`src/rtl/papilio_arb_pkg.sv`:
```
// Shared definitions for the FIFO write-port arbiter: FSM encoding and
// sizing helper used for source-ID widths.
package papilio_arb_pkg;

  localparam logic ST_IDLE  = 1'b0;
  localparam logic ST_GRANT = 1'b1;

  typedef enum logic {
    IDLE  = ST_IDLE,
    GRANT = ST_GRANT
  } arb_state_e;

  // A one-bit ID is still needed when there are only two requesters.
  function automatic int clog2_min1(input int n);
    return (n <= 2) ? 1 : $clog2(n);
  endfunction

endpackage

```
`src/rtl/rr_pick.sv`:
```
// Round-robin selector: finds the first requesting index strictly after
// last_grant, wrapping around to last_grant itself as the lowest priority.
module rr_pick
  import papilio_arb_pkg::*;
#(
  parameter int NUM_REQ  = 4,
  parameter int ID_WIDTH = clog2_min1(NUM_REQ)
) (
  input  logic [NUM_REQ-1:0]  req,
  input  logic [ID_WIDTH-1:0] last_grant,
  output logic                any_req,
  output logic [ID_WIDTH-1:0] winner
);

  // Two descending passes: the wrapped range first, so the range above
  // last_grant overrides it and the lowest index there wins.
  always_comb begin
    any_req = |req;
    winner  = '0;
    for (int i = NUM_REQ - 1; i >= 0; i--) begin
      if (req[i] && (ID_WIDTH'(i) <= last_grant)) begin
        winner = ID_WIDTH'(i);
      end else begin
        winner = winner;
      end
    end
    for (int i = NUM_REQ - 1; i >= 0; i--) begin
      if (req[i] && (ID_WIDTH'(i) > last_grant)) begin
        winner = ID_WIDTH'(i);
      end else begin
        winner = winner;
      end
    end
  end

endmodule

```
`src/rtl/fifo_wr_arbiter.sv`:
```
// Burst-locked round-robin arbiter sharing one fifo_sync write port between
// NUM_REQ ready/valid producers; tags each beat with its source ID.
module fifo_wr_arbiter
  import papilio_arb_pkg::*;
#(
  parameter int NUM_REQ    = 4,
  parameter int DATA_WIDTH = 8,
  parameter int MAX_BURST  = 16,
  parameter int ID_WIDTH   = clog2_min1(NUM_REQ),
  parameter int CNT_WIDTH  = $clog2(MAX_BURST + 1)
) (
  input  logic                          clk,
  input  logic                          rst_n,
  input  logic [NUM_REQ*DATA_WIDTH-1:0] req_data,
  input  logic [NUM_REQ-1:0]            req_valid,
  input  logic [NUM_REQ-1:0]            req_last,
  output logic [NUM_REQ-1:0]            req_ready,
  output logic [DATA_WIDTH-1:0]         fifo_wr_data,
  output logic                          fifo_wr_valid,
  input  logic                          fifo_wr_ready,
  output logic [ID_WIDTH-1:0]           fifo_wr_id,
  output logic                          busy
);

  localparam logic [CNT_WIDTH-1:0] LAST_BEAT = CNT_WIDTH'(MAX_BURST - 1);

  arb_state_e            state_r, state_s;
  logic [ID_WIDTH-1:0]   grant_id_r, grant_id_s;
  logic [ID_WIDTH-1:0]   last_grant_r, last_grant_s;
  logic [CNT_WIDTH-1:0]  beat_cnt_r, beat_cnt_s;
  logic                  any_req_s;
  logic [ID_WIDTH-1:0]   winner_s;
  logic                  sel_valid_s;
  logic                  sel_last_s;
  logic [DATA_WIDTH-1:0] sel_data_s;

  rr_pick #(
    .NUM_REQ  (NUM_REQ),
    .ID_WIDTH (ID_WIDTH)
  ) u_rr_pick (
    .req        (req_valid),
    .last_grant (last_grant_r),
    .any_req    (any_req_s),
    .winner     (winner_s)
  );

  assign busy = (state_r == GRANT);

  // AND-OR mux of the granted requester's valid/last/data
  always_comb begin
    sel_valid_s = 1'b0;
    sel_last_s  = 1'b0;
    sel_data_s  = '0;
    for (int i = 0; i < NUM_REQ; i++) begin
      sel_valid_s = sel_valid_s | ((ID_WIDTH'(i) == grant_id_r) & req_valid[i]);
      sel_last_s  = sel_last_s  | ((ID_WIDTH'(i) == grant_id_r) & req_last[i]);
      sel_data_s  = sel_data_s  |
                    ({DATA_WIDTH{ID_WIDTH'(i) == grant_id_r}} & req_data[i*DATA_WIDTH +: DATA_WIDTH]);
    end
  end

  // Next-state logic and the combinational write-port pass-through
  always_comb begin
    state_s       = state_r;
    grant_id_s    = grant_id_r;
    last_grant_s  = last_grant_r;
    beat_cnt_s    = beat_cnt_r;
    fifo_wr_valid = 1'b0;
    fifo_wr_data  = '0;
    fifo_wr_id    = '0;
    req_ready     = '0;
    case (state_r)
      IDLE: begin
        if (any_req_s) begin
          grant_id_s   = winner_s;
          last_grant_s = winner_s;
          beat_cnt_s   = '0;
          state_s      = GRANT;
        end else begin
          state_s = IDLE;
        end
      end
      GRANT: begin
        // valid never looks at fifo_wr_ready, so no loop through the FIFO
        fifo_wr_valid = sel_valid_s;
        fifo_wr_data  = sel_data_s;
        fifo_wr_id    = grant_id_r;
        for (int i = 0; i < NUM_REQ; i++) begin
          req_ready[i] = (ID_WIDTH'(i) == grant_id_r) & fifo_wr_ready;
        end
        if (sel_valid_s && fifo_wr_ready) begin
          beat_cnt_s = beat_cnt_r + CNT_WIDTH'(1);
          if (sel_last_s || (beat_cnt_r == LAST_BEAT)) begin
            state_s = IDLE;
          end else begin
            state_s = GRANT;
          end
        end else begin
          beat_cnt_s = beat_cnt_r;
        end
      end
      default: begin
        state_s = IDLE;
      end
    endcase
  end

  // FSM, grant and burst-counter registers
  always_ff @(posedge clk or negedge rst_n) begin
    if (!rst_n) begin
      state_r      <= IDLE;
      grant_id_r   <= '0;
      last_grant_r <= ID_WIDTH'(NUM_REQ - 1);
      beat_cnt_r   <= '0;
    end else begin
      state_r      <= state_s;
      grant_id_r   <= grant_id_s;
      last_grant_r <= last_grant_s;
      beat_cnt_r   <= beat_cnt_s;
    end
  end

endmodule

```
`config.mk`:
```
export PLATFORM = asap7
export DESIGN_NAME = fifo_wr_arbiter
export DESIGN_NICKNAME = d
export VERILOG_FILES = /design/src/rtl/papilio_arb_pkg.sv /design/src/rtl/rr_pick.sv /design/src/rtl/fifo_wr_arbiter.sv
export SDC_FILE = /design/constraint.sdc
export NUM_CORES = 1
export LEC_CHECK = 0
export BUFFER_PORTS_ARGS = -buffer_cell BUFx2_ASAP7_75t_R
export CAP_MARGIN = 40
export CORE_ASPECT_RATIO = 0.9
export CORE_MARGIN = 2.5
export CORE_UTILIZATION = 50
export CORNER = BC
export CTS_BUF_LIST = BUFx4_ASAP7_75t_R
export DETAILED_ROUTE_END_ITERATION = 6
export PLACE_DENSITY_LB_ADDON = 0.12
export SETUP_SLACK_MARGIN = 50.0
export SLEW_MARGIN = 30
export SYNTH_ARGS = -nofsm -noshare
export SYNTH_HDL_FRONTEND = slang
export SYNTH_SLANG_ARGS = --single-unit
```
`constraint.sdc`:
```
# times in ps, capacitances in fF
create_clock -name clk -period 210 [get_ports clk]
set_input_delay 21 -clock clk [delete_from_list [all_inputs] [get_ports clk]]
set_output_delay 21 -clock clk [all_outputs]
set_load 0.5 [all_outputs]
```
==> out/metrics.yaml, run 1 <==
reg2reg_slack_ps: 30
reg2reg_depth: 6
arrival_ps: 191
syn_area_per_cell_sq_um: 0.117
clock_latency_ps: 35
hold_violations: 0
wl_m2_um: 154
wirelength_um: 553
ys_warn_count: 1
period_share_pct: 101
viasPerCell: 6.34
vias: 1687
cp_max_fo: 14
ys_seq_elements: 10
grt_pass1_vias: 1676
remaining_drc_errors: 0
ir_drop_mv: 9.29
synth-seq-area-share_pct: 22.5
switching_share_pct: 38.6
synthCells: 144
grt_max_degree: 16
nNetsFinal: 273
clockBufferDepth: 2
critPathKind: "flop to primary output"
hold_path_class: "input port to asynchronous set/reset pin"
syn2layout_area_growth_pct: 48.2
wl_m4_um: 78
drt_iter0_drc: 67
final_cells: 266
cts_htree_levels: 1
clk_pin_slew_worst_paths_ps: 10
cts_made_buffers: 3
die_h_um: 10.5
clkSinkCount: 10
start_util_pct: 54.4
setup_slack_ps: -1.62
grt_first_pass_wirelength_um: 818
synth_top_flop_cell: "DFFASRHQNx1"
fin_skew_ps: 1.33
p_sw_uw: 371
antenna_cells: 0
setup_viol: 8
postRouteAntennaNets: 0
die_area_sq_um: 117
cts-root-buf: "BUFx4"
grt_overflow: 0
clkPwrFrac_pct: 6.0
drv_slew: 0
max-cap-violations: 0
clock.fmax_ghz: 4.73
cp-start-kind: "flop"
violations: "setup timing"
die-width_um: 11.1
gp_congestion: 0.504
num_io_pins: 59
p_per_area_nw_per_um2: 38400
port_buffers: 58
core.rowCount: 19
comb_power_share_pct: 77.9
rsz0062_at_grt: "yes"
synth_area_sq_um: 16.9
layout-drive-gt1-share_pct: 62.7
crit_required_ps: 189
totalPowerFinal_uw: 960
slew_headroom_pct: 79.8
firstDrtPassIters: 4
cts_tree: "built"
dp_hpwl_um: 434
dp.cells: 243
wl_m3_um: 261
core-area_sq_um: 31.0
seqPwrFrac_pct: 16.0
r2r-end: "beat_cnt_r[2]"
worstMarginPinSlew_ps: 64.7
timing.rr.start: "grant_id_r[0]"
setup_tns_ps: -7.44
synth_cell_type_count: 38
endpoint_kind: "primary output"
wire_per_inst_um: 2.08
track_usage_pct: 5.52
status: "finished, violations left"
p_int_uw: 589
hold_ws_ps: 5.39
synthArstFlopShare_pct: 100
min_period_ps: 212
leakagePower_uw: 0.0154
## synth_stat cells, types with 2 or more instances
master	number	area [sq um]
AO21x1	23	2.01
AND2x2	21	1.84
INVx1	15	0.656
DFFASRHQNx1	10	3.79
OA211x2	10	1.17
OR2x2	10	0.875
BUFx2	6	0.437
NOR2x1	5	0.437
AND3x1	4	0.350
OR4x1	4	0.408
AO221x2	3	0.481
OR3x1	3	0.262
AO211x2	2	0.467
AOI211x1	2	0.350
AOI21x1	2	0.233
NAND2x1	2	0.175
## cell type report
cell class	count	area [sq um]
Multi-Input combinational cell	107	11.8
Timing Repair Buffer	80	6.62
Clock buffer	3	0.306
Sequential cell	10	3.79
Timing Repair inverter	2	0.160
Inverter	16	0.773
Tie cell	10	0.437
Tap cell	38	1.11
Fill cell	169	6.02
## flip-flops by register name (all words and copies together) (netlist names)
signal,cells
grant_id_r,2
last_grant_r,2
busy,1
beat_cnt_r,5
## cells in the final DEF, fill, tap and decap left out, drive strengths merged
cell / instances
OA22: 1
AOI21: 2
AND4: 1
OA21: 1
AOI211: 2
AND3: 4
INV: 18
BUF: 83
NAND3: 1
DFFASRHQN: 10
AO22: 1
AO211: 2
AND2: 21
AO21: 24
TIEHI: 10
OR2: 10
OR3: 3
NOR2: 5
AND5: 1
NAND2: 3
OA211: 10
OR5: 1
AO31: 1
AOI22: 1
XNOR2: 1
OA31: 1
OR4: 5
AOI221: 1
AO221: 4
## cells by family after synthesis
| family | synth area share, % |
|---|---|
| and+or+nand+nor | 30.3 |
| AOI/OAI and AO/OA | 36.4 |
| buffers and inverters | 9.68 |
| DFF | 22.5 |
| xor gates and xnor gates | 0.951 |
| other | 0.259 |
## power groups by stage
stage | Sequential, uW | Clock, uW | Combinational, uW
after CTS | 153 | 57.9 | 702
after global routing | 156 | 60.1 | 780
after detailed placement | 158 | 0 | 614
final | 154 | 57.6 | 748
after floorplan | 152 | 0 | 491
after global placement | 157 | 0 | 606
## repair_timing
action	in CTS	in global routing
resized for setup	18	7
pin swaps	5	3
hold buffers	3	0
endpoints found under the setup margin	20	21
setup buffers	9	6
gates cloned	2	0
hold endpoints to repair	10	0
## critical path, cell delays in order, from the launching register on
cell	delay, ps
DFFASRHQNx1	48
BUFx6f	21
AND2x2	16
AO21x1	15
OR2x2	15
OA211x2	24
BUFx2	14
## per-stage QoR
stage / utilization [%] / setup slack (ps) / area [sq um]
floorplan: - / 36.9 / 17.3
CTS: 77.7 / -1.52 / 24.1
global placement: 71.2 / 19.6 / 22.1
global route: 80.6 / -5.79 / 25.0
detailed placement: 71.2 / 18.7 / 22.1
finish: 80.6 / -1.62 / 25.0
## worst max-delay path by stage
stage                       start               to  slack [ps]  cells after the start
floorplan           grant_id_r[0]  fifo_wr_data[2]          37                      5
finish              grant_id_r[0]  fifo_wr_data[0]          -2                      6
detailed placement  grant_id_r[0]  fifo_wr_data[1]          19                      6
CTS                 grant_id_r[0]  fifo_wr_data[1]          -2                      6
global route        grant_id_r[0]  fifo_wr_data[0]          -6                      6
global placement    grant_id_r[0]  fifo_wr_data[7]          20                      6
## per-layer routing
layer  vias to the layer above  share of wire, %  global-route usage, %
M7                           -                 0                      0
M6                           0                 0                      0
M5                           0                11                   3.33
M4                          39                14                   3.38
M3                         133                47                   10.8
M2                         846                28                   9.67
M1                         669                 -                      -
No activity file was read; power rests on OpenSTA's default activity.
==> run 2: changes to the inputs <==
- CORE_UTILIZATION: 50 -> 49
- SYNTH_HIERARCHICAL: not set -> 1
- SYNTH_MINIMUM_KEEP_SIZE: not set -> 0
==> out/metrics.yaml, run 2 <==
status: "finished, violations left"
violations: "setup timing"
track_usage_pct: 5.58
ff_latch_area_sq_um: 3.79
drt_iter0_drc: 48
largest_register_ff_count: 5
setup_slack_ps: -8.98
clock_latency_ps: 36
start_util_pct: 51.3
synth_top_area_cell: "DFFASRHQNx1"
regMostFlops: "beat_cnt_r"
synthArstFlopShare_pct: 100
synth_cell_type_count: 26
clock.fmax_ghz: 4.57
final_cells: 266
clk_pin_slew_worst_paths_ps: 12
synth-seq-area-share_pct: 24.5
cts_htree_levels: 1
stdcell_area_sq_um: 23.8
core-area_sq_um: 30.2
leakagePower_uw: 0.0146
syn_area_per_cell_sq_um: 0.112
ir_drop_mv: 19.4
multiInputGateArea_sq_um: 10.3
slowest_stage: "DFFASRHQNx1"
ys_seq_elements: 10
hold_violations: 0
clockBufferDepth: 2
place_area_sq_um: 21.1
period_share_pct: 104
dp_hpwl_um: 402
critical_path.most_common_cell: "BUFx3"
setup_tns_ps: -51.6
die_h_um: 10.3
cts-root-buf: "BUFx4"
slowest_delay_ps: 49
cp_max_fo: 8
remaining_drc_errors: 0
fin_skew_ps: 1.31
final_common_cell: "BUFx2"
rsz0062_at_grt: "yes"
die_area_sq_um: 113
syn2layout_area_growth_pct: 53.7
synth_top_area_share_pct: 24.5
setup_viol: 9
synth.area.top_cells: "DFFASRHQNx1 24%, AO21x1 14%, AND2x2 13%"
firstDrtPassIters: 3
max-cap-violations: 0
viasPerCell: 6.36
synthCells: 139
core.rowCount: 19
ys_top_cells_by_count: "25 x AO21x1, 23 x AND2x2, 14 x INVx1, 12 x OR2x2, 11 x OA211x2"
wl_m2_um: 169
min_period_ps: 219
cp-start-kind: "flop"
yosysMostFrequentCell: "AO21x1"
p_per_area_nw_per_um2: 36800
grt_overflow: 0
postRouteAntennaNets: 0
clkSinkCount: 10
endpoint_kind: "primary output"
critPathKind: "flop to primary output"
gp_congestion: 0.504
grt_first_pass_wirelength_um: 819
grt_max_degree: 11
ys_warn_count: 33
wl_m4_um: 69
num_io_pins: 59
synth_area_sq_um: 15.5
layout-drive-gt1-share_pct: 63.6
drv_slew: 0
hold_path_class: "input port to asynchronous set/reset pin"
arrival_ps: 198
antenna_cells: 0
cts_tree: "built"
port_buffers: 58
largest_registers: "beat_cnt_r x5, grant_id_r x2, last_grant_r x2"
fillCellCount: 152
synth_top_flop_cell: "DFFASRHQNx1"
crit_chain: "BUFx3 > INVx3 > BUFx6f > BUFx3 > AO21x2 > OA211x2 > BUFx3"
nNetsFinal: 272
dp.cells: 242
grt_pass1_vias: 1653
routed.top_layer: "M5"
wl_m3_um: 236
vias: 1692
cts_made_buffers: 3
wirelength_um: 528
die-width_um: 10.9
utilization_pct: 78.9
slew_headroom_pct: 85.8
crit_required_ps: 189
mostFrequentLayoutCells: "48 x BUFx2, 28 x BUFx3, 25 x AO21x1, 22 x AND2x2, 14 x INVx1"
wire_per_inst_um: 1.98
totalPowerFinal_uw: 877
worstMarginPinSlew_ps: 45.5
[run 2: cell types whose count changed in the layout (fill, tap and decap cells not counted), moves of 3 or more]
cell / delta
OR4x1: -4
AO32x1: +3
AND2x2: +5
BUFx3: +12
BUFx2: -8
AND2x4: -3
[run 2: what timing repair did]
item | CTS | global route
cloned | 3 | 0
setup endpoints to repair | 19 | 21
hold buffers | 3 | 0
setup buffers | 9 | 5
endpoints found under the hold margin | 10 | 0
resized for setup | 23 | 3
pin swaps | 10 | 8
[run 2: through the flow]
| stage | hold WS (ps) | setup slack [ps] |
|---|---|---|
| floorplan | -4.79 | 34.0 |
| global placement | 25.8 | 20.7 |
| detailed placement | 25.8 | 17.2 |
| CTS | 2.86 | -8.63 |
| global route | 3.61 | -13.0 |
| finish | 2.46 | -8.98 |
[run 2: cell type report]
| cell class | instances | share of cell area (%) |
|---|---|---|
| Timing Repair Buffer | 83 | 29.1 |
| Sequential cell | 10 | 15.9 |
| Inverter | 17 | 3.43 |
| Clock buffer | 3 | 1.29 |
| Clock inverter | 1 | 0.245 |
| Tap cell | 38 | 4.65 |
| Timing Repair inverter | 1 | 0.184 |
| Multi-Input combinational cell | 103 | 43.3 |
| Tie cell | 10 | 1.84 |
[run 2: worst paths after layout]
| check | startpoint | to | slack (ps) | cells past startpoint |
|---|---|---|---|---|
| max | grant_id_r[1] | fifo_wr_valid | -9 | 7 |
| min | rst_n | last_grant_r[0] | 2 | 3 |
| max reg2reg | grant_id_r[1] | beat_cnt_r[4] | 2 | 9 |
| min reg2reg | last_grant_r[1] | last_grant_r[1] | 39 | 1 |
| max in group asynchronous | rst_n | busy | 175 | 4 |
| min in group clk | req_last[3] | busy | 22 | 4 |
[run 2: per-layer routing]
metal / vias to the layer above / global-route usage (%)
M7: - / 0
M6: 0 / 0
M2: 875 / 10.7
M3: 134 / 9.97
M4: 32 / 3.33
M5: 0 / 3.56
M1: 651 / -
[run 2: critical path: cells and delay by family, from the launching register on]
kind | cells | cell delay, ps
AOI/OAI and AO/OA | 2 | 43
buffers and inverters | 5 | 68
DFF | 1 | 49
[run 2: logic make-up (layout without fill, tap and decap cells)]
| family | count (synthesis) | after routing | share of synthesized area [%] |
|---|---|---|---|
| AO/OA/AOI/OAI | 51 | 52 | 35.0 |
| AND/OR/NAND/NOR | 51 | 51 | 30.0 |
| buffers and inverters | 26 | 105 | 10.3 |
| flip-flops | 10 | 10 | 24.5 |
| other | 1 | 10 | 0.282 |
[run 2: power by group]
part / internal [uW] / total (uW) / switching (uW) / leakage, uW
clock: 35.5 / 62.3 / 26.8 / 0.000261
sequential: 104 / 133 / 29.5 / 0.00113
combinational: 417 / 682 / 264 / 0.0132
==> run 3: changes to the inputs <==
- GPL_TIMING_DRIVEN: not set -> 0
- PLACE_DENSITY: not set -> 0.83
- PLACE_DENSITY_LB_ADDON: 0.12 -> not set
==> out/metrics.yaml, run 3 (synthesis results as in run 2) <==
violations: "setup timing"
core-area_sq_um: 30.2
wirelength_um: 531
wire_per_inst_um: 2.00
core.rowCount: 19
cts_tree: "built"
firstDrtPassIters: 3
mostFrequentLayoutCells: "52 x BUFx2, 25 x AO21x1, 22 x BUFx3, 14 x AND2x2, 13 x INVx1"
final_common_cell: "BUFx2"
critPathKind: "flop to primary output"
p_sw_uw: 328
nNetsFinal: 271
p_per_area_nw_per_um2: 37100
worstMarginPinSlew_ps: 48.1
status: "finished, violations left"
vias: 1630
die-width_um: 10.9
remaining_drc_errors: 0
min_period_ps: 223
setup_slack_ps: -12.8
drt_iter0_drc: 18
start_util_pct: 51.3
port_buffers: 58
reg2reg_slack_ps: 2
cp-start-kind: "flop"
clkSinkCount: 10
grt_pass1_vias: 1607
gp_congestion: 0.502
slew_headroom_pct: 85.0
clock_latency_ps: 36
track_usage_pct: 5.44
hold_violations: 0
place_ws_ps: 17.6
hold_path_class: "input port to asynchronous set/reset pin"
arrival_ps: 202
clock.fmax_ghz: 4.49
rsz0062_at_grt: "yes"
reg2reg_depth: 8
cts_made_buffers: 3
syn2layout_area_growth_pct: 57.8
die_area_sq_um: 113
cts-root-buf: "BUFx4"
viasPerCell: 6.15
endpoint_kind: "primary output"
largest_register_ff_count: 5
num_io_pins: 59
regMostFlops: "beat_cnt_r"
setup_viol: 9
postRouteAntennaNets: 0
switching_share_pct: 36.2
clockBufferDepth: 2
period_share_pct: 106
place_area_sq_um: 21.3
clk_pin_slew_worst_paths_ps: 11
fin_skew_ps: 1.42
grt_max_degree: 11
max-cap-violations: 0
antenna_cells: 0
layout-drive-gt1-share_pct: 63.9
wl_m3_um: 235
grt_first_pass_wirelength_um: 799
seqPwrFrac_pct: 14.8
die_h_um: 10.3
crit_required_ps: 189
stdcell_area_sq_um: 24.5
clkPwrFrac_pct: 6.9
drv_slew: 0
leakagePower_uw: 0.0156
largest_registers: "beat_cnt_r x5, grant_id_r x2, last_grant_r x2"
r2r-end: "beat_cnt_r[2]"
ir_drop_mv: 20.1
comb_power_share_pct: 78.3
wl_m2_um: 167
timing.rr.start: "grant_id_r[1]"
wl_m4_um: 69
p_int_uw: 579
dp_hpwl_um: 421
cp_max_fo: 5
grt_overflow: 0
cts_htree_levels: 1
run 3: cell count changes in the layout (fill, tap and decap cells not counted), moves of 3 or more:
| cell | before | now |
|---|---|---|
| BUFx6f | 6 | 9 |
| BUFx2 | 48 | 52 |
| AND2x4 | 1 | 9 |
| AND2x2 | 22 | 14 |
| BUFx3 | 28 | 22 |
run 3: per-layer routing:
metal  vias to the layer above  GRT usage, %
M7                           -             0
M6                           0             0
M5                           2          4.02
M4                          41          2.35
M3                         142          10.2
M2                         800          10.2
M1                         645             -
run 3: worst max path at each step:
stage	startpoint	to	slack (ps)
6_report	grant_id_r[1]	fifo_wr_data[6]	-13
3_5_place_dp	grant_id_r[1]	fifo_wr_data[0]	18
3_3_place_gp	grant_id_r[1]	fifo_wr_data[6]	19
2_1_floorplan	grant_id_r[1]	beat_cnt_r[2]	34
5_1_grt	grant_id_r[1]	fifo_wr_data[6]	-17
4_1_cts	grant_id_r[1]	fifo_wr_valid	-11
run 3: power by group through the flow:
| stage | Combinational, uW | Clock [uW] | Sequential [uW] |
|---|---|---|---|
| 4_1_cts | 675 | 62.8 | 134 |
| 3_5_place_dp | 556 | 0 | 136 |
| 6_report | 710 | 62.4 | 134 |
| 2_1_floorplan | 417 | 0 | 132 |
| 5_1_grt | 737 | 65.0 | 137 |
| 3_3_place_gp | 548 | 0 | 135 |
run 3: stage by stage:
| stage | util, % | TNS, ps | hold slack (ps) | total power [uW] | std cells |
|---|---|---|---|---|---|
| floorplan | - | 0 | -4.79 | 549 | 148 |
| global placement | 70.6 | 0 | 25.7 | 682 | 244 |
| detailed placement | 70.6 | 0 | 25.6 | 692 | 244 |
| CTS | 79.0 | -84.0 | 3.28 | 872 | 263 |
| global route | 81.0 | -131 | 4.26 | 939 | 265 |
| finish | 81.0 | -89.3 | 3.42 | 906 | 265 |
run 3: critical path, cell delays in order, from the launching register on:
cell and delay, ps:
DFFASRHQNx1 55, BUFx3 25, AND2x2 15, AO21x1 15, OR2x2 15, OA211x2 25
BUFx2 15
run 3: final cells by class:
class | instances | area [sq um]
multi-input cells | 102 | 10.7
tie cells | 10 | 0.437
well taps | 38 | 1.11
clock inverters | 1 | 0.0583
fillers | 152 | 5.74
repair buffers | 75 | 6.12
clock buffers | 3 | 0.306
inverters | 17 | 0.802
plain buffers | 9 | 1.17
flip-flops and latches | 10 | 3.79
run 3: repair_timing:
item                                   4_1_cts  5_1_grt
hold buffers                                 3        0
cloned                                       3        1
setup endpoints to repair                   21       21
pin swaps                                    4        2
resized for setup                           27       13
setup buffers                                9        1
endpoints found under the hold margin       10        0
